--- src/rtl/mips_pkg.sv ---
//------------------------------------------------------------------------------
// mips_pkg
//   Shared constants and types for the MIPS pipeline control blocks.
//   - Opcode / funct encodings used by the hazard logic
//   - Mult/div sequencer state enum
//   - Bit positions of the stall/flush priority request vector
// Revision: 1.0
//------------------------------------------------------------------------------
`default_nettype none

package mips_pkg;

  // Opcode and funct encodings
  localparam logic [5:0] OP_RTYPE = 6'b000000;
  localparam logic [5:0] FN_MFHI  = 6'b010000;
  localparam logic [5:0] FN_MFLO  = 6'b010010;
  localparam logic [5:0] FN_MULT  = 6'b011000;
  localparam logic [5:0] FN_DIV   = 6'b011010;

  // Mult/div sequencer states
  typedef enum logic [1:0] {
    MD_IDLE = 2'd0,
    MD_MULT = 2'd1,
    MD_DIV  = 2'd2,
    MD_DONE = 2'd3
  } md_state_t;

  // Request-vector bit positions, highest index = highest priority:
  // memory wait beats a taken branch, which beats load-use / mult-div holds.
  localparam int PRIO_HAZ = 0;
  localparam int PRIO_BR  = 1;
  localparam int PRIO_MW  = 2;

endpackage : mips_pkg

`default_nettype wire

--- src/rtl/muldiv_seq.sv ---
//------------------------------------------------------------------------------
// muldiv_seq
//   Occupancy sequencer for the shared iterative multiply/divide unit.
//   Issues a one-cycle start pulse and keeps o_busy high for exactly
//   MULT_CYCLES or DIV_CYCLES cycles, then spends one cycle in DONE.
//   Ports:
//     clk, reset        clock, synchronous active-high reset
//     i_is_mult/i_is_div  older instruction (ID) is mult / div
//     i_mem_wait        data memory stall; blocks issue
//     o_start           registered one-cycle start pulse
//     o_op              0 = mult, 1 = div (valid with o_start)
//     o_busy            registered, high while in MULT or DIV
//   Macro: HAZARD_CTL_DIV_EN enables divide sequencing; when undefined
//   i_is_div is ignored and o_op stays 0.
// Revision: 1.0
//------------------------------------------------------------------------------
`default_nettype none

module muldiv_seq
  import mips_pkg::*;
#(
  parameter int MULT_CYCLES = 4,
  parameter int DIV_CYCLES  = 32,
  parameter int CNT_W       = 6
)(
  input  logic clk,
  input  logic reset,
  input  logic i_is_mult,
  input  logic i_is_div,
  input  logic i_mem_wait,
  output logic o_start,
  output logic o_op,
  output logic o_busy
);

  md_state_t        r_state, w_state_nxt;
  logic [CNT_W-1:0] r_cnt, w_cnt_nxt;
  logic             r_start, w_start_nxt;
  logic             r_op, w_op_nxt;
  logic             r_busy;
  logic [CNT_W-1:0] w_mult_load;
  logic [CNT_W-1:0] w_div_load;

  assign w_mult_load = CNT_W'(MULT_CYCLES - 1);
  assign w_div_load  = CNT_W'(DIV_CYCLES - 1);

`ifndef HAZARD_CTL_DIV_EN
  logic w_unused;
  assign w_unused = &{1'b0, i_is_div, w_div_load};
`endif

  always_ff @(posedge clk) begin
    if (reset) begin
      r_state <= MD_IDLE;
      r_cnt   <= '0;
      r_start <= 1'b0;
      r_op    <= 1'b0;
      r_busy  <= 1'b0;
    end else begin
      r_state <= w_state_nxt;
      r_cnt   <= w_cnt_nxt;
      r_start <= w_start_nxt;
      r_op    <= w_op_nxt;
      r_busy  <= (w_state_nxt == MD_MULT) || (w_state_nxt == MD_DIV);
    end
  end

  always_comb begin
    w_state_nxt = r_state;
    w_cnt_nxt   = r_cnt;
    w_start_nxt = 1'b0;
    w_op_nxt    = r_op;
    case (r_state)
      MD_IDLE: begin
        if (i_is_mult && !i_mem_wait) begin
          w_state_nxt = MD_MULT;
          w_cnt_nxt   = w_mult_load;
          w_start_nxt = 1'b1;
          w_op_nxt    = 1'b0;
        end
`ifdef HAZARD_CTL_DIV_EN
        else if (i_is_div && !i_mem_wait) begin
          w_state_nxt = MD_DIV;
          w_cnt_nxt   = w_div_load;
          w_start_nxt = 1'b1;
          w_op_nxt    = 1'b1;
        end
`endif
      end
      // Loaded with N-1 and left at zero, so the busy window is exactly N
      // cycles and the counter never wraps below zero.
      MD_MULT, MD_DIV: begin
        if (r_cnt == '0) begin
          w_state_nxt = MD_DONE;
        end else begin
          w_cnt_nxt = r_cnt - 1'b1;
        end
      end
      MD_DONE: w_state_nxt = MD_IDLE;
      default: w_state_nxt = MD_IDLE;
    endcase
  end

  assign o_start = r_start;
  assign o_busy  = r_busy;
`ifdef HAZARD_CTL_DIV_EN
  assign o_op    = r_op;
`else
  assign o_op    = 1'b0;
`endif

endmodule : muldiv_seq

`default_nettype wire

--- src/rtl/hazard_ctl.sv ---
//------------------------------------------------------------------------------
// hazard_ctl
//   Pipeline hazard controller beside the decode stage. Produces AnyStall,
//   flush and Bubble_EX from load-use, mult/div-busy, memory-wait and
//   taken-branch conditions, and sequences the shared mult/div unit.
//   Ports:
//     clk, reset                 clock, synchronous active-high reset
//     FetchData_IF[31:0]         instruction entering decode
//     MemToReg_ID, RegWrite_ID   decode controls of the older instruction
//     WriteReg_ID[4:0]           destination of the older instruction
//     IsMult_ID, IsDiv_ID        older instruction is mult / div
//     BranchTaken_EX             taken branch / jump redirect
//     DmemReady                  data memory completes this cycle
//     AnyStall, flush, Bubble_EX combinational pipeline controls
//     MulDivStart, MulDivOp, MulDivBusy  registered mult/div controls
//   Macro: HAZARD_CTL_DIV_EN enables divide sequencing and makes DIV a
//   mult/div user for the busy hazard.
// Revision: 1.0
//------------------------------------------------------------------------------
`default_nettype none

module hazard_ctl
  import mips_pkg::*;
#(
  parameter int MULT_CYCLES = 4,
  parameter int DIV_CYCLES  = 32,
  parameter int CNT_W       = 6
)(
  input  logic        clk,
  input  logic        reset,
  input  logic [31:0] FetchData_IF,
  input  logic        MemToReg_ID,
  input  logic        RegWrite_ID,
  input  logic [4:0]  WriteReg_ID,
  input  logic        IsMult_ID,
  input  logic        IsDiv_ID,
  input  logic        BranchTaken_EX,
  input  logic        DmemReady,
  output logic        AnyStall,
  output logic        flush,
  output logic        Bubble_EX,
  output logic        MulDivStart,
  output logic        MulDivOp,
  output logic        MulDivBusy
);

  logic [5:0] w_op, w_funct;
  logic [4:0] w_rs, w_rt;
  logic       w_rtype, w_hilo_rd, w_md_user;
  logic       w_lu, w_md, w_mw;
  logic [2:0] w_req;
  logic       w_unused;

  assign w_op    = FetchData_IF[31:26];
  assign w_rs    = FetchData_IF[25:21];
  assign w_rt    = FetchData_IF[20:16];
  assign w_funct = FetchData_IF[5:0];
  assign w_unused = &{1'b0, FetchData_IF[15:6]};

  assign w_rtype   = (w_op == OP_RTYPE);
  assign w_hilo_rd = w_rtype && ((w_funct == FN_MFHI) || (w_funct == FN_MFLO));
`ifdef HAZARD_CTL_DIV_EN
  assign w_md_user = w_rtype && ((w_funct == FN_MULT) || (w_funct == FN_DIV));
`else
  assign w_md_user = w_rtype && (w_funct == FN_MULT);
`endif

  // $0 is never a real dependency, so a load into it cannot cause a stall.
  assign w_lu = MemToReg_ID && RegWrite_ID && (WriteReg_ID != 5'd0) &&
                ((WriteReg_ID == w_rs) || (WriteReg_ID == w_rt));
  assign w_md = MulDivBusy && (w_hilo_rd || w_md_user);
  assign w_mw = !DmemReady;

  assign w_req[PRIO_MW]  = w_mw;
  assign w_req[PRIO_BR]  = BranchTaken_EX;
  assign w_req[PRIO_HAZ] = w_lu || w_md;

  // A taken branch squashes the dependent instruction, so it needs no bubble;
  // a memory wait freezes everything, so neither flush nor bubble applies.
  assign AnyStall  = w_req[PRIO_MW] || (!w_req[PRIO_BR] && w_req[PRIO_HAZ]);
  assign flush     = w_req[PRIO_BR] && !w_req[PRIO_MW];
  assign Bubble_EX = !w_req[PRIO_MW] && !w_req[PRIO_BR] && w_req[PRIO_HAZ];

  muldiv_seq #(
    .MULT_CYCLES (MULT_CYCLES),
    .DIV_CYCLES  (DIV_CYCLES),
    .CNT_W       (CNT_W)
  ) u_muldiv_seq (
    .clk        (clk),
    .reset      (reset),
    .i_is_mult  (IsMult_ID),
    .i_is_div   (IsDiv_ID),
    .i_mem_wait (w_mw),
    .o_start    (MulDivStart),
    .o_op       (MulDivOp),
    .o_busy     (MulDivBusy)
  );

endmodule : hazard_ctl

`default_nettype wire
--- config.mk ---
export PLATFORM = ihp-sg13g2
export DESIGN_NAME = hazard_ctl
export DESIGN_NICKNAME = d
export VERILOG_FILES = /design/src/rtl/mips_pkg.sv /design/src/rtl/muldiv_seq.sv /design/src/rtl/hazard_ctl.sv
export SDC_FILE = /design/constraint.sdc
export NUM_CORES = 1
export LEC_CHECK = 0
export ABC_AREA = 1
export BUFFER_PORTS_ARGS = -buffer_cell sg13g2_buf_2
export CORE_AREA = 35 35 98 101
export CTS_BUF_LIST = sg13g2_buf_16
export CTS_CLUSTER_DIAMETER = 60
export DETAILED_ROUTE_END_ITERATION = 8
export DIE_AREA = 0 0 133 136
export MAX_ROUTING_LAYER = Metal4
export PLACE_DENSITY = 0.6
export SYNTH_ARGS = -nofsm -noshare
export SYNTH_HDL_FRONTEND = slang
export SYNTH_SLANG_ARGS = --single-unit
--- constraint.sdc ---
create_clock -name clk -period 1.3 [get_ports clk]
set_clock_uncertainty 0.1 [all_clocks]
set_input_delay 0.195 -clock clk [delete_from_list [all_inputs] [get_ports clk]]
set_output_delay 0.195 -clock clk [all_outputs]
set_load 0.01 [all_outputs]
# Yosys cells after proc, flatten, opt, wreduce, memory -nomap -nowiden
# Cells that the tools add are included.
[word_totals] input_bits=45 word_cells=52 reg_bits=10 out_inout_bits=6
[classes] n_mux=7 add_sub_neg=1 bitwise_logic=1 reduce_logical=27 n_eq_ne=12
[ops] op="$eq 6x5->1 const B" count=3
[ops] op="$logic_not 6->1" count=2
[ops] op="$mux 6" count=2
[ops] op="$pmux 6 s2" count=1
[ops] op="$logic_and 1x1->1" count=11
[ops] op="$eq 5x5->1" count=2
[ops] op="$eq 2x2->1 const B" count=3
[ops] op="$logic_or 1x1->1" count=6
[ops] op="$pmux 2 s3" count=1
[ops] op="$sub 6x1->6 const B" count=1
[ops] op="$reduce_bool 5->1" count=1
[ops] op="$eq 2x1->1 const B" count=2
[ops] op="$mux 2" count=2
[ops] op="$reduce_or 2->1" count=2
[ops] op="$reduce_and 3->1" count=1
[ops] op="$logic_not 1->1" count=2
[ops] op="$logic_not 2->1" count=1
[ops] op="$ne 2x1->1 const B" count=1
[ops] op="$ne 2x2->1 const B" count=1
[ops] op="$reduce_bool 2->1" count=1
[ops] op="$mux 1" count=1
[ops] op="$not 1->1" count=1

# Logic depth before layout (Yosys ltp)
# Gate-level depths: netlist of run 1.
[logic_depth] depth_word=8 mapped_depth=9 ltp_nobuf=9

# Modules after synthesis
# A second synthesis of run 1 with hierarchy kept.
[hier_totals] hier_cells=113 hier_area_um2=1375.3
[modules_own_cells] module="muldiv_seq" area_per_inst_um2=996.1 n_inst=1 seq_area_each_um2=489.9 cells_per_inst=74
[modules_own_cells] module="hazard_ctl" area_per_inst_um2=379.2 n_inst=1 seq_area_each_um2=0.0 cells_per_inst=39

# Worst setup path before layout of run 1
# No wires, ideal clock.
[synth_path] kind="reg2reg" from="register u_muldiv_seq.r_cnt[0]" to="register u_muldiv_seq.r_cnt[4]" required_ps=1081 path_buffers=0 arrival_ps=818 stages_incl_launch_ff=7 setup_time_ps=119 synth_period_minus_slack_ps=1037 slack_ps=263 cell_sequence="dfrbpq_1 -> nor3_2 -> nand3_1 -> nor2_2 -> a21oi_1 -> o21ai_1 -> nor2_1"
[synth_via] elab_chain_cells=3 word_cells_on_any_way=6 cone_classes="add/sub: 1; eq/ne: 1; mux: 2; reduce/logical: 2"
[synth_rtl] item="start, declared" line="muldiv_seq.sv:37" text="logic [CNT_W-1:0] r_cnt, w_cnt_nxt;"
[synth_rtl] item="start signal, assigned" line="muldiv_seq.sv:61" text="r_cnt <= w_cnt_nxt;"
[synth_rtl] item="$sub 6x1->6 / $logic_not 6->1 (equally long branches)" line="muldiv_seq.sv:96, muldiv_seq.sv:93"
[synth_rtl] item="$mux 6 / $ne 2x2->1 (equally long branches)"
[synth_rtl] item="$pmux 6 s2 / $reduce_and 3->1 (equally long branches)"
# Several ways; a longest one is shown, not always the timed one. The select of a mux whose other input is x is not followed.
# A chain may end at the register's enable or synchronous reset.

# Final worst setup path of run 1
[layout_path] from="input port WriteReg_ID[0]" to="output port Bubble_EX"
[layout_via] elab_chain_cells=5 word_cells_on_any_way=8 cone_classes="eq/ne: 2; reduce/logical: 6"
[layout_rtl] item="start, declared" line="hazard_ctl.sv:34" text="input logic [4:0] WriteReg_ID,"
[layout_rtl] item="$eq 5x5->1 / $reduce_bool 5->1 (equally long branches)" line="hazard_ctl.sv:70, hazard_ctl.sv:69"
[layout_rtl] item="$logic_or 1x1->1 / $logic_and 1x1->1 (equally long branches)" line="hazard_ctl.sv:70, hazard_ctl.sv:69"
[layout_rtl] item="$logic_and 1x1->1 (*)" line="hazard_ctl.sv:69" text="assign w_lu = MemToReg_ID && RegWrite_ID && (WriteReg_ID != 5'd0) &&"
[layout_rtl] item="$logic_or 1x1->1 (*)" line="hazard_ctl.sv:76" text="assign w_req[PRIO_HAZ] = w_lu || w_md;"
[layout_rtl] item="$logic_and 1x1->1 (*)" line="hazard_ctl.sv:82" text="assign Bubble_EX = !w_req[PRIO_MW] && !w_req[PRIO_BR] && w_req[PRIO_HAZ];"
[layout_rtl] item="end, declared" line="hazard_ctl.sv:41" text="output logic Bubble_EX,"
# Every way passes the cells marked *; elsewhere a longest branch is shown, timed or not.

==> results.txt, run 1 <==
- Largest delay contributor family on the critical path: simple AND/OR/NAND/NOR gates
- Final-stage net count: 199
- # clock sinks: 10
- Post-Syn Instances: 100
- Post-route minimum period: 1.21 ns
* Static power due to leakage: 0.130 uW
- The worst setup path is captured at an output port.
* Metal2 layer wirelength in the final routing: 1770 um
- Share of post-route cells with drive strength above 1: 0.316
* Initial Util: 0.337
- In the final layout, flip-flops and latches occupy 490 um2.
- Count of unique library cells instantiated by Yosys: 21
- Register clock-pin slew on the reported worst setup and hold paths: 0.02 ns
- Hold is met by 0.133 ns.
- Entering global routing, the biggest net connects 7 pins.
* Floorplan die height: 136 um
* Fill count: 243
* Sequential element share of the synthesized area: 0.382
- Hold worst-path end: u_muldiv_seq.r_state[0]
- Summed over all nets, wire length on Metal3 after detailed routing comes to 1870 um.
* Power Total: 1480 uW
- Counting stages on the worst path, the most repeated cell is sg13g2_nand2_1.
* Diodes inserted: 0
* Total power divided by cell area: 800 mW/mm2
* Synth Cell Area: 0.00128 mm2
- Based on the critical path, the design can be clocked at up to 829 MHz.
- Insertion delay of the later-clocked pin in the worst-skew pair: 0.12 ns
- Total cell area at the placement stage: 0.00171 mm2
- Startpoint Class: input pin
- The total count of hold-check failures in the final report is 0.
* Type of the most critical hold path: in2reg
* Reg-to-reg endpoint: u_muldiv_seq.r_cnt[4]
* Worst Reg2Reg Path Length in Cells: 6
* Metal4 WL: 10 um
- The floorplan step defined a die boundary enclosing 0.0181 mm2.
- After detailed routing, the number of remaining DRC violations is 0.
* Instance count along the most critical hold path: 2
- The worst hold path begins at reset.
* Number of I/O pins: 51
- Of the post-synthesis cell area, the dominant cell type holds 0.382.
* WL final: 3650 um
- At the worst endpoint, the required time is 1.00 ns.
- Number of port buffers: 38
- Summing all multi-input logic gate instances after layout gives 709 um2.
* Largest fanout on the critical path: 3
* Core footprint: 0.00380 mm2
- The number of clock buffers added by TritonCTS is 3.
* H-tree depth reported by CTS: 1
- IR analysis of the VDD net gives a maximum drop of 7.06 mV.
* Max-fanout violation count: 0
- Average wire length per cell after detail routing: 24.0 um
- The critical path is of the in2out type.
- The first global-routing pass estimated 5290 um of wire.
- Max-cap violations in this run came to 0.
* Global-route total usage across every layer: 0.0390
- After global routing the overflow that remains totals 0.
* Critical-path cell list: buf_2 -> xnor2_1 -> nand2_1 -> nor2_2 -> nand2_1 -> nand2_1 -> nand2_1 -> nand2_1 -> nand2_2 -> nor2b_2 -> buf_2
* Normalized max-slew margin: 0.941
- Together, buffers and inverters on the worst path number 2.
* Cell taking the most area after synthesis: sg13g2_dfrbpq_1
- Hold buffers post-CTS: 0
* Worst path arrival time: 0.91 ns
- RSZ-0062 raised after global routing: false
- Number of design-rule violations left by the first detailed-router iteration: 28
* Post-CTS Setup Repair Bufs: 0
- The run finished with clean final reports.
- Area delta synth->final: 44.6%
* Total number of yosys warnings: 1
* Tapcell Cnt: 0
* Launching point of the worst reg2reg path: u_muldiv_seq.r_cnt[0]
- Setup slack of the most critical reg-to-reg path: 0.23 ns
- After detailed routing, the number of vias per cell comes to 4.80.
- TritonCTS clock tree: done
- Tightest Pin Transition: 0.147 ns
- Flip-flop and latch count after synthesis: 10
* Final count of negative-setup-slack endpoints: 0
- The first detailed-routing pass took 4 iterations.
- In this run the core area contains 16 standard-cell rows.
- Final count of pins violating max slew: 0
- Crit share post-route: 0.928
- Crit path largest cell delay: 0.09 ns
* Die boundary width: 133 um
- Vias: 730
- The number of antenna violations at the first check in global routing is 0.
- Total negative setup slack: 0 ns
- Routability congestion estimate: 0.700
- Main area contributors after synthesis: sg13g2_dfrbpq_1 (38%), sg13g2_a21oi_1 (11%), sg13g2_xnor2_1 (9.1%)
* Syn Area/Cell: 12.8 um2
- Cell area after layout: 0.00185 mm2
- Detailed placement ended at an HPWL of 3240 um.
* Number of global-route vias before repair: 736
* Number of nets with antenna violations after routing: 0
* Clk Tree Root Cell: sg13g2_buf_16
- Cell with the largest stage delay on the worst path: sg13g2_xnor2_1
- Worst-case clock buffer depth: 2
==> report_power, final <==
group	total [uW]	switching, uW	internal (uW)
clock network	436	101	335
registers	608	50.3	558
logic	438	255	183
==> per-layer routing <==
| layer | vias up | track usage | part of all wire |
|---|---|---|---|
| Metal5 | - | - | 0 |
| Metal4 | 0 | 0 | 0.0027 |
| Metal3 | 4 | 0.0502 | 0.51 |
| Metal2 | 309 | 0.0634 | 0.48 |
| Metal1 | 417 | - | - |
==> state kept, by name (all words and copies together), names as in the netlist <==
name	cells
u_muldiv_seq.r_state	2
u_muldiv_seq.o_start	1
u_muldiv_seq.o_busy	1
u_muldiv_seq.r_cnt	6
==> cell type report <==
type	instances	area share
Multi-Input combinational cell	74	0.383
Sequential cell	10	0.264
Timing Repair Buffer	41	0.198
Clock buffer	3	0.0735
Tie cell	11	0.0431
Inverter	13	0.0382
==> cells in the final DEF (no fill, tap or decap) <==
master           instances
sg13g2_nor3_2            1
sg13g2_nand2b_1          2
sg13g2_inv_1            13
sg13g2_and2_1            1
sg13g2_nor2_1           12
sg13g2_nor2b_2           1
sg13g2_dfrbpq_1         10
sg13g2_nor4_1            2
sg13g2_nand3_1           1
sg13g2_tiehi            10
sg13g2_nor3_1            2
sg13g2_nand2_1          14
sg13g2_buf_2            38
sg13g2_xnor2_1           8
sg13g2_xor2_1            3
sg13g2_tielo             1
sg13g2_nor2_2            2
sg13g2_buf_1             3
sg13g2_o21ai_1           5
sg13g2_buf_16            3
sg13g2_nand4_1           1
sg13g2_nand2_2           3
sg13g2_a21oi_1          15
sg13g2_nor2b_1           1
==> cells by family after synthesis <==
family,synth area share
and+or+nand+nor,0.279
AOI/OAI and AO/OA,0.142
buffers and inverters,0.0609
xor gates and xnor gates,0.125
DFF,0.382
other,0.0113
==> worst register-to-register path, stage delays in order (launching register included) <==
cell	delay (ns)
sg13g2_dfrbpq_1	0.21
sg13g2_nor3_2	0.12
sg13g2_nand3_1	0.13
sg13g2_nor2_2	0.11
sg13g2_a21oi_1	0.13
sg13g2_o21ai_1	0.11
sg13g2_nor2_1	0.05
==> synth_stat cells <==
cell	n
sg13g2_nor4_1	2
sg13g2_o21ai_1	5
sg13g2_a21oi_1	15
sg13g2_nand2_1	15
sg13g2_dfrbpq_1	10
sg13g2_xor2_1	3
sg13g2_xnor2_1	8
sg13g2_nand2_2	2
sg13g2_inv_1	13
sg13g2_buf_1	1
sg13g2_nor2_1	13
sg13g2_tielo	1
sg13g2_nor2b_1	2
sg13g2_nand3_1	1
sg13g2_nor2_2	1
sg13g2_tiehi	1
sg13g2_and2_1	1
sg13g2_nor3_1	2
sg13g2_nor3_2	1
sg13g2_nand4_1	1
sg13g2_nand2b_1	2
==> worst max path at each step <==
stage                                startpoint                    end  slack, ns  cells past startpoint
after floorplan           u_muldiv_seq.r_cnt[0]  u_muldiv_seq.r_cnt[4]       0.26                      6
after global placement           WriteReg_ID[3]              Bubble_EX       0.08                     11
after detailed placement         WriteReg_ID[3]              Bubble_EX       0.05                     11
after CTS                        WriteReg_ID[3]              Bubble_EX       0.05                     11
after global routing             WriteReg_ID[0]              Bubble_EX      0.003                     11
final                            WriteReg_ID[0]              Bubble_EX       0.09                     11
==> repair_timing <==
item / CTS / global route
gates resized for setup: 0 / 3
endpoints found under the setup margin: 0 / 1
endpoints found under the hold margin: 0 / 0
==> per-stage QoR <==
| step | instances | setup WS, ns | util |
|---|---|---|---|
| 3_3_place_gp | 149 | 0.0757 | 0.448 |
| 4_1_cts | 152 | 0.0452 | 0.484 |
| 3_5_place_dp | 149 | 0.0494 | 0.448 |
| 5_1_grt | 152 | 0.00322 | 0.487 |
| 2_1_floorplan | 109 | 0.263 | - |
| 6_report | 152 | 0.0938 | 0.487 |
(Power assumes the default switching activity.)
==> inputs of run 2 (changes only) <==
--- a/config.mk
+++ b/config.mk
@@ -13,7 +13,8 @@
 export DETAILED_ROUTE_END_ITERATION = 8
 export DIE_AREA = 0 0 133 136
 export MAX_ROUTING_LAYER = Metal4
-export PLACE_DENSITY = 0.6
+export PLACE_DENSITY = 0.63
 export SYNTH_ARGS = -nofsm -noshare
 export SYNTH_HDL_FRONTEND = slang
+export SYNTH_HIERARCHICAL = 1
 export SYNTH_SLANG_ARGS = --single-unit
==> run 2 against run 1 <==
Effect of this change:
- die area unchanged
- non-clock buffer count is 1 lower
- first-iteration DRC count down 61%
- critical path type unchanged
- area after synthesis increased by 7.4%
- combinational power decreased by 41%
==> results.txt, run 2 <==
* Result of the run: complete, no violations
- Peak supply drop: 3.87 mV (-45%)
* Required time of the critical path: 1.00 ns (about the same)
- The proportion of power drawn by combinational gates came to 0.219 (-0.076).
- Tightest Pin Transition: 0.204 ns (+0.0569 ns)
- Pre-CTS worst setup slack: 0.126 ns (+0.0765 ns)
- Diodes inserted: 0 (unchanged)
- Global-route total usage across every layer: 0.0404 (+0.00138)
* Synth top area share: 0.356 (-0.0262)
- The length of routed Metal4 wiring is 12 um (+20%).
- Final-stage net count: 211 (+6.0%)
- The via count of the first global-routing pass came to 879 (+19%).
- The post-cts sizing count is 0 (unchanged).
- Number of flip-flops under the largest register name: 6 (unchanged)
- The number of max-fanout violations in the final report was 0 (unchanged).
- The root buffer cell chosen for the clock tree is sg13g2_buf_16.
- The clock share of power came to 0.364 (+0.070).
- Cell area after layout: 0.00193 mm2 (+4.1%)
- The detail-routed net length per standard cell was 22.7 um (-5.5%).
- Final HPWL DP: 3370 um (+3.9%)
* Crit end category: output port
- TritonCTS clock tree: done
* Crit share post-route: 0.898 (-0.0298)
* Worst-case clock buffer depth: 2 (unchanged)
- The clock latency on the worst-skew pair was 0.12 ns (about the same).
- Routability congestion estimate: 0.748 (+6.8%)
- Post-CTS Setup Repair Bufs: 0 (unchanged)
- The cell count after placement was 161 (+8.1%).
* Final count of pins violating max slew: 0 (unchanged)
- The power per standard cell area is 613 mW/mm2 (-23%).
* Static power due to leakage: 0.126 uW (-3.1%)
- Worst hold slack: 0.132 ns (-0.000942 ns)
* Die boundary width: 133 um (unchanged)
- Largest fanout on the critical path: 3 (unchanged)
- The xor and xnor fraction of the mapped netlist area is 0.106 (-0.0191).
- The startpoint identified for the worst register-to-register timing path is u_muldiv_seq/r_state[1].
- Area occupied by registers: 490 um2 (unchanged)
* Number of standard cells in the final layout excluding fillers: 164 (+7.9%)
- Share of the synthesized area in compound gates (AO/OA/AOI/OAI): 0.0726 (-0.0691)
- Sorting the synthesized cells by how often they occur yields sg13g2_nand2_1 (23), sg13g2_inv_1 (17), sg13g2_nor2_1 (13).
* RSZ-0062 raised after global routing: false
* Number of I/O pins: 51 (unchanged)
- WL final: 3720 um (+1.9%)
* Most used cells in the layout excluding fill and tap cells: sg13g2_buf_2 (38), sg13g2_nand2_1 (23), sg13g2_inv_1 (17)
- 1st-pass router iterations: 4 (unchanged)
- The number of warnings issued by yosys was 4 (+3).
- Startpoint of the worst setup timing path: WriteReg_ID[0]
* Fraction of the mapped netlist area in simple logic gates: 0.383 (+0.104)
* Total count of hold-check failures in the final report: 0 (unchanged)
- The number of sinks on the clock net is 10 (unchanged).
- The area taken by multi-input logic gates is 771 um2 (+8.7%).
- Yosys instantiated no cell more often than sg13g2_nand2_1.
- The arrival time of data at the critical path endpoint is 0.87 ns (-0.04 ns).
- The layout cell share with drive strength beyond 1 came to 0.293 (-0.0231).
- Setup slack of the most critical reg-to-reg path: 0.14 ns (-0.09 ns)
* CTS buffer count: 3 (unchanged)
* Global-route wire length before repair: 5430 um (+2.6%)
- The net switching power is 255 uW (-37%).
- Routed vias/inst: 4.91 (+2.3%)
- The number of nets with antenna violations after detailed routing came to 0 (unchanged).
* Total cell area at the placement stage: 0.00179 mm2 (+5.1%)
* Timing-limited maximum frequency: 857 MHz (+3.3%)
- By area, the combinational part of the netlist is dominated by simple AND/OR/NAND/NOR gates.
- The DRC violation count after routing was 0 (unchanged).
* Row count: 16 (unchanged)
- The sum of routed wire segments on Metal2 is 1800 um (+2.0%).
* Tapcell Cnt: 0 (unchanged)
- Die area: 0.0181 mm2 (unchanged)
* Floorplan die height: 136 um (unchanged)
- Normalized max-slew margin: 0.919 (-0.0227)
* Post-synthesis mux area share: 0 (unchanged)
- Largest regs: u_muldiv_seq/r_cnt (6), u_muldiv_seq/r_state (2)
- The clock input transition at the sequential cells of the worst setup and hold paths was 0.02 ns (about the same).
* Fill count: 242 (-0.41%)
* Crit Path Category: in2out
- The iteration-0 DRC count of the detailed router came to 11 (-61%).
* Initial Util: 0.362 (+0.0248)
* Int Power: 928 uW (-14%)
- The sequential area share after synthesis came to 0.356 (-0.0262).
- Overall overflow remaining after global route: 0 (unchanged)
* Initial antenna violation count: 0 (unchanged)
* Pin count of the biggest net entering global routing: 8 (+1)
- The placeable core region was 0.00380 mm2 (unchanged).
- Syn Area/Cell: 12.2 um2 (-5.0%)
- Among all flip-flop cells after synthesis, the most frequent one is sg13g2_dfrbpq_1.
- More flip-flops sit in one register than any other, and that register is u_muldiv_seq/r_cnt.
- The count of H-tree levels built during CTS is 1 (unchanged).
- Final count of negative-setup-slack endpoints: 0 (unchanged)
- Number of port buffers: 38 (unchanged)
- The setup TNS came to 0 ns (unchanged).
* Vias: 806 (+10%)
- Sequential cell fraction of total power: 0.418 (+0.008)
* Synth Cell Area: 0.00138 mm2 (+7.4%)
- Most frequent standard cell in the layout excluding fill and tap cells: sg13g2_buf_2
- Post-Syn Instances: 113 (+13%)
- Main area contributors after synthesis: sg13g2_dfrbpq_1 (36%), sg13g2_nand2_1 (12%), sg13g2_xnor2_1 (7.4%)
- Max Cap Violations: 0 (unchanged)
* Final setup slack of the worst path: 0.132 ns (+0.0387 ns)
* Area delta synth->final: 40.2%
* Flip-flop and latch count after synthesis: 10 (unchanged)
* Count of unique library cells instantiated by Yosys: 20 (-4.8%)
- Metal3 Routed Length: 1900 um (+1.7%)
- Origin of the worst min-delay path: reset
- The shortest period the worst path allows came to 1.17 ns (-0.0387 ns).
* Startpoint Class: input pin
* Share of total power consumed by net switching: 0.216 (-0.0582)
- Cell taking the most area after synthesis: sg13g2_dfrbpq_1
- Type of the most critical hold path: in2reg
* Hold buffers post-CTS: 0 (unchanged)
-- run 2: cell types whose count changed in the layout (fill, tap and decap cells not counted), sizes merged, moves of 2 or more --
cell | previous run | this run
nor2b | 2 | 6
nand2 | 17 | 28
nand3 | 1 | 5
inv | 13 | 17
a21oi | 15 | 5
nand4 | 1 | 3
-- run 2: final timing paths --
check	endpoint	cells after the start
max	Bubble_EX	11
min	u_muldiv_seq/r_state[0]	2
max reg2reg	u_muldiv_seq/r_cnt[1]	8
min reg2reg	u_muldiv_seq/r_cnt[5]	2
-- run 2: critical path, cell delays in order --
cell	delay [ns]
sg13g2_buf_2	0.07
sg13g2_xnor2_1	0.09
sg13g2_nand2_1	0.07
sg13g2_nor2_1	0.07
sg13g2_nand2_1	0.05
sg13g2_nand2_1	0.04
sg13g2_nand2_2	0.05
sg13g2_nand2_2	0.03
sg13g2_nand2_2	0.06
sg13g2_nor2b_2	0.05
sg13g2_buf_2	0.09
-- run 2: cells by family after synthesis --
group | Yosys count
other | 2
buffers and inverters | 18
flip-flops | 10
AO/OA/AOI/OAI | 11
AND/OR/NAND/NOR | 62
XOR/XNOR | 10
-- run 2: through the flow --
stage	total power, uW	util
after floorplan	665	-
after global placement	746	0.471
after CTS	1190	0.507
final	1180	0.507
after global routing	1230	0.507
after detailed placement	753	0.471
-- run 2: area by class of cell --
cell class                      instances  share of cell area
Multi-Input combinational cell         83               0.400
Clock buffer                            3              0.0706
Inverter                               17              0.0480
Tie cell                               11              0.0414
Sequential cell                        10               0.254
Timing Repair Buffer                   40               0.186
-- run 2: power by group through the flow --
stage	Combinational, uW	Clock (uW)	Sequential (uW)
6_report	259	430	494
3_3_place_gp	251	0	495
5_1_grt	292	446	497
2_1_floorplan	171	0	494
3_5_place_dp	256	0	497
4_1_cts	257	437	494
-- run 2: per-layer routing --
metal	GRT usage	share of wire	vias up
Metal4	0	0.0032	0
Metal2	0.0621	0.48	349
Metal1	-	-	453
Metal5	-	0	-
Metal3	0.0547	0.51	4
==> inputs of run 3 (changes only) <==
--- a/config.mk
+++ b/config.mk
@@ -5,15 +5,16 @@
 export SDC_FILE = /design/constraint.sdc
 export NUM_CORES = 1
 export LEC_CHECK = 0
-export ABC_AREA = 1
 export BUFFER_PORTS_ARGS = -buffer_cell sg13g2_buf_2
-export CORE_AREA = 35 35 98 101
+export CELL_PAD_IN_SITES_DETAIL_PLACEMENT = 0
+export CELL_PAD_IN_SITES_GLOBAL_PLACEMENT = 1
+export CORE_MARGIN = 35
+export CORE_UTILIZATION = 32
 export CTS_BUF_LIST = sg13g2_buf_16
 export CTS_CLUSTER_DIAMETER = 60
 export DETAILED_ROUTE_END_ITERATION = 8
-export DIE_AREA = 0 0 133 136
 export MAX_ROUTING_LAYER = Metal4
-export PLACE_DENSITY = 0.63
+export PLACE_DENSITY = 0.78
 export SYNTH_ARGS = -nofsm -noshare
 export SYNTH_HDL_FRONTEND = slang
 export SYNTH_HIERARCHICAL = 1
==> run 3 against run 2 <==
Effect of this change:
- final area is 1.4% higher
- flip-flop and latch count stayed put
- global-route usage decreased by 0.25 points
- clock power barely moved
==> results.txt, run 3 <==
- H-tree depth reported by CTS: 1 (unchanged)
- The number of tap instances was 0 (unchanged).
* Floorplan die height: 135 um (-0.61%)
- WL final: 3810 um (+2.5%)
- Row count: 16 (unchanged)
- Power Total: 1190 uW (+0.16%)
- The kind of cell with the highest combined delay along the critical path is simple AND/OR/NAND/NOR gates.
- Critical-path cell list: buf_8 -> or4_1 -> a21oi_2 -> nand4_1 -> o21ai_1 -> and3_1 -> buf_2
- The initial cell density of the core was 0.347 (-0.0149).
- The number of sinks on the clock net came to 10 (unchanged).
* Worst path arrival time: 0.95 ns (+0.08 ns)
- Final setup slack of the worst path: 0.0546 ns (-0.0779 ns)
* Initial antenna violation count: 0 (unchanged)
* Die boundary width: 135 um (+1.6%)
- CTS buffer count: 3 (unchanged)
- Crit path largest cell delay: 0.21 ns (+0.12 ns)
- The number of nets with antenna violations after detailed routing was 0 (unchanged).
- The global-route wire length before repair was 5310 um (-2.2%).
* Average wire length per cell after detail routing: 26.3 um (+16%)
- Tightest Pin Transition: 0.364 ns (+0.160 ns)
- The count of max-cap constraint violations is 0 (unchanged).
- The final RePlAce weighted congestion was 0.710 (-5.1%).
- Clock tree synthesis selected as its root buffer the cell sg13g2_buf_16.
- Core footprint: 0.00392 mm2 (+3.1%)
- The sequential area share after synthesis came to 0.361 (+0.00430).
- Syn Area/Cell: 14.2 um2 (+16%)
* Number of flip-flops under the largest register name: 6 (unchanged)
* Crit share post-route: 0.958 (+0.0599)
- Synth Cell Area: 0.00136 mm2 (-1.2%)
* Most flop-heavy register: u_muldiv_seq/r_cnt
* TritonCTS clock tree: done
* Commonest cells in the netlist: sg13g2_dfrbpq_1 (10), sg13g2_nor3_1 (10), sg13g2_xor2_1 (10)
- Final count of pins violating max slew: 0 (unchanged)
- The setup-violating endpoint count in the final report came to 0 (unchanged).
- Post-Syn Instances: 96 (-15%)
- Number of standard cells in the final layout excluding fillers: 145 (-12%)
- Main area contributors after synthesis: sg13g2_dfrbpq_1 (36%), sg13g2_xor2_1 (11%), sg13g2_nor3_1 (6.7%)
- The setup path with the least slack is of type in2out.
* Die area: 0.0183 mm2 (+1.0%)
* Post-CTS Setup Repair Bufs: 0 (unchanged)
- The aggregate global-route resource usage came to 0.0379 (-0.00245).
* Timing-limited maximum frequency: 803 MHz (-6.3%)
- Number of design-rule violations left by the first detailed-router iteration: 8 (-3)
- Vias: 764 (-5.2%)
- Total power divided by cell area: 606 mW/mm2 (-1.2%)
- The number of diodes was 0 (unchanged).
- Among all flip-flop cells after synthesis, the most frequent one is sg13g2_dfrbpq_1.
- Number of global-route vias before repair: 791 (-10%)
- Pre-CTS worst setup slack: -0.00322 ns (-0.129 ns)
- The count of port buffers added during placement is 38 (unchanged).
- Cell taking the most area after synthesis: sg13g2_dfrbpq_1
- The clock latency on the worst-skew pair was 0.12 ns (about the same).
- Setup repair after global routing could not meet its margin everywhere.
- Area delta synth->final: 43.9%
- Pin count of the biggest net entering global routing: 9 (+1)
- The maximum ir drop on the vdd rail is 6.99 mV (+81%).
- In this run the worst hold path is classified as in2reg.
* Crit end category: output port
* Post-route minimum period: 1.25 ns (+0.0779 ns)
- Cell with the largest stage delay on the worst path: sg13g2_or4_1
- Worst-case clock buffer depth: 2 (unchanged)
- Post-route DRC violation count: 0 (unchanged)
* Largest regs: u_muldiv_seq/r_cnt (6), u_muldiv_seq/r_state (2)
- Register clock-pin slew on the reported worst setup and hold paths: 0.02 ns (about the same)
- The setup TNS was 0 ns (unchanged).
- Number of I/O pins: 51 (unchanged)
* Normalized max-slew margin: 0.855 (-0.0637)
* Buffers & Inverters on Critical Path: 2 (unchanged)
- Flip-flop and latch count after synthesis: 10 (unchanged)
- The number of max-fanout violations in the final report was 0 (unchanged).
- Cell total after placement: 142 (-12%)
- Required time of the critical path: 1.00 ns (about the same)
* 1st-pass router iterations: 3 (-1)
* Most frequent standard cell in the layout excluding fill and tap cells: sg13g2_buf_2
- STA classifies the critical path startpoint as an input pin.
* Most used cells in the layout excluding fill and tap cells: sg13g2_buf_2 (35), sg13g2_xor2_1 (10), sg13g2_dfrbpq_1 (10), sg13g2_tiehi (10), sg13g2_nor2_1 (9)
- The count of unique library cells instantiated by Yosys is 27 (+35%).
* Final-stage net count: 192 (-9.0%)
- The half-perimeter wire length after detailed placement is 3260 um (-3.2%).
* Routed vias/inst: 5.27 (+7.2%)
- The global-route congestion overflow total is 0 (unchanged).
- Share of post-route cells with drive strength above 1: 0.338 (+0.0452)
- The number of buffers added to fix hold violations after cts is 0 (unchanged).
- Worst hold slack: 0.161 ns (+0.0292 ns)
- Largest fanout on the critical path: 2 (-1)
* Synth top area share: 0.361 (+0.00430)
* Total number of yosys warnings: 4 (unchanged)
- Result of the run: complete, no violations
- The leakage power was 0.133 uW (+5.7%).
* Total count of hold-check failures in the final report: 0 (unchanged)
## run 3: changes by cell type in the layout (fill, tap and decap cells not counted), moves of 5 or more
cell,change
sg13g2_nand2_1,-20
sg13g2_inv_1,-10
sg13g2_xor2_1,+7
sg13g2_nand2b_1,+6
sg13g2_nor3_1,+6
sg13g2_xnor2_1,-6
sg13g2_nand2_2,-5
## run 3: logic make-up after synthesis
| family | share of synthesized area |
|---|---|
| xor+xnor | 0.117 |
| other cells | 0.0107 |
| buf+inv | 0.0387 |
| flops | 0.361 |
| compound gates | 0.116 |
| simple gates | 0.356 |
## run 3: path summary, 6_finish.rpt
check,startpoint,cells past startpoint,slack [ns],end
worst max-delay path,FetchData_IF[0],7,0.05,Bubble_EX
worst min-delay path,IsMult_ID,3,0.16,u_muldiv_seq/o_start
worst max register to register,u_muldiv_seq/r_state[0],4,0.19,u_muldiv_seq/r_cnt[4]
worst min register to register,u_muldiv_seq/r_cnt[5],2,0.19,u_muldiv_seq/r_cnt[5]
## run 3: metal layers
layer,track usage,wire (um)
Metal5,-,0
Metal4,0,0
Metal2,0.0633,1910
Metal3,0.0478,1900
## run 3: final cells by class
type	instances	area, um2
clock buffers	3	136
fillers	241	1960
inverters	7	38.1
multi-input cells	75	816
flip-flops and latches	10	490
tie cells	11	79.8
repair buffers	39	396
## run 3: report_power, final
part           internal (uW)  switching, uW  total [uW]
logic                    128            123         252
registers                468           32.7         501
clock network            335           97.1         432
total                    932            253        1190
## run 3: timing repair
action / 4_1_cts / 5_1_grt
setup endpoints to repair: 2 / 2
gates cloned: 0 / 0
pin swaps: 1 / 10
resized for setup: 1 / 4
## run 3: stage by stage
step	utilization	area, um2
after floorplan	-	1420
after global placement	0.450	1760
after detailed placement	0.450	1760
after CTS	0.486	1910
after global routing	0.499	1960
final	0.499	1960
## run 3: worst reg2reg max path, delay by kind of cell, from the launching register on
family | cells | stage delay, ns
simple gates | 2 | 0.23
xor+xnor | 1 | 0.33
compound gates | 1 | 0.09
flops | 1 | 0.23
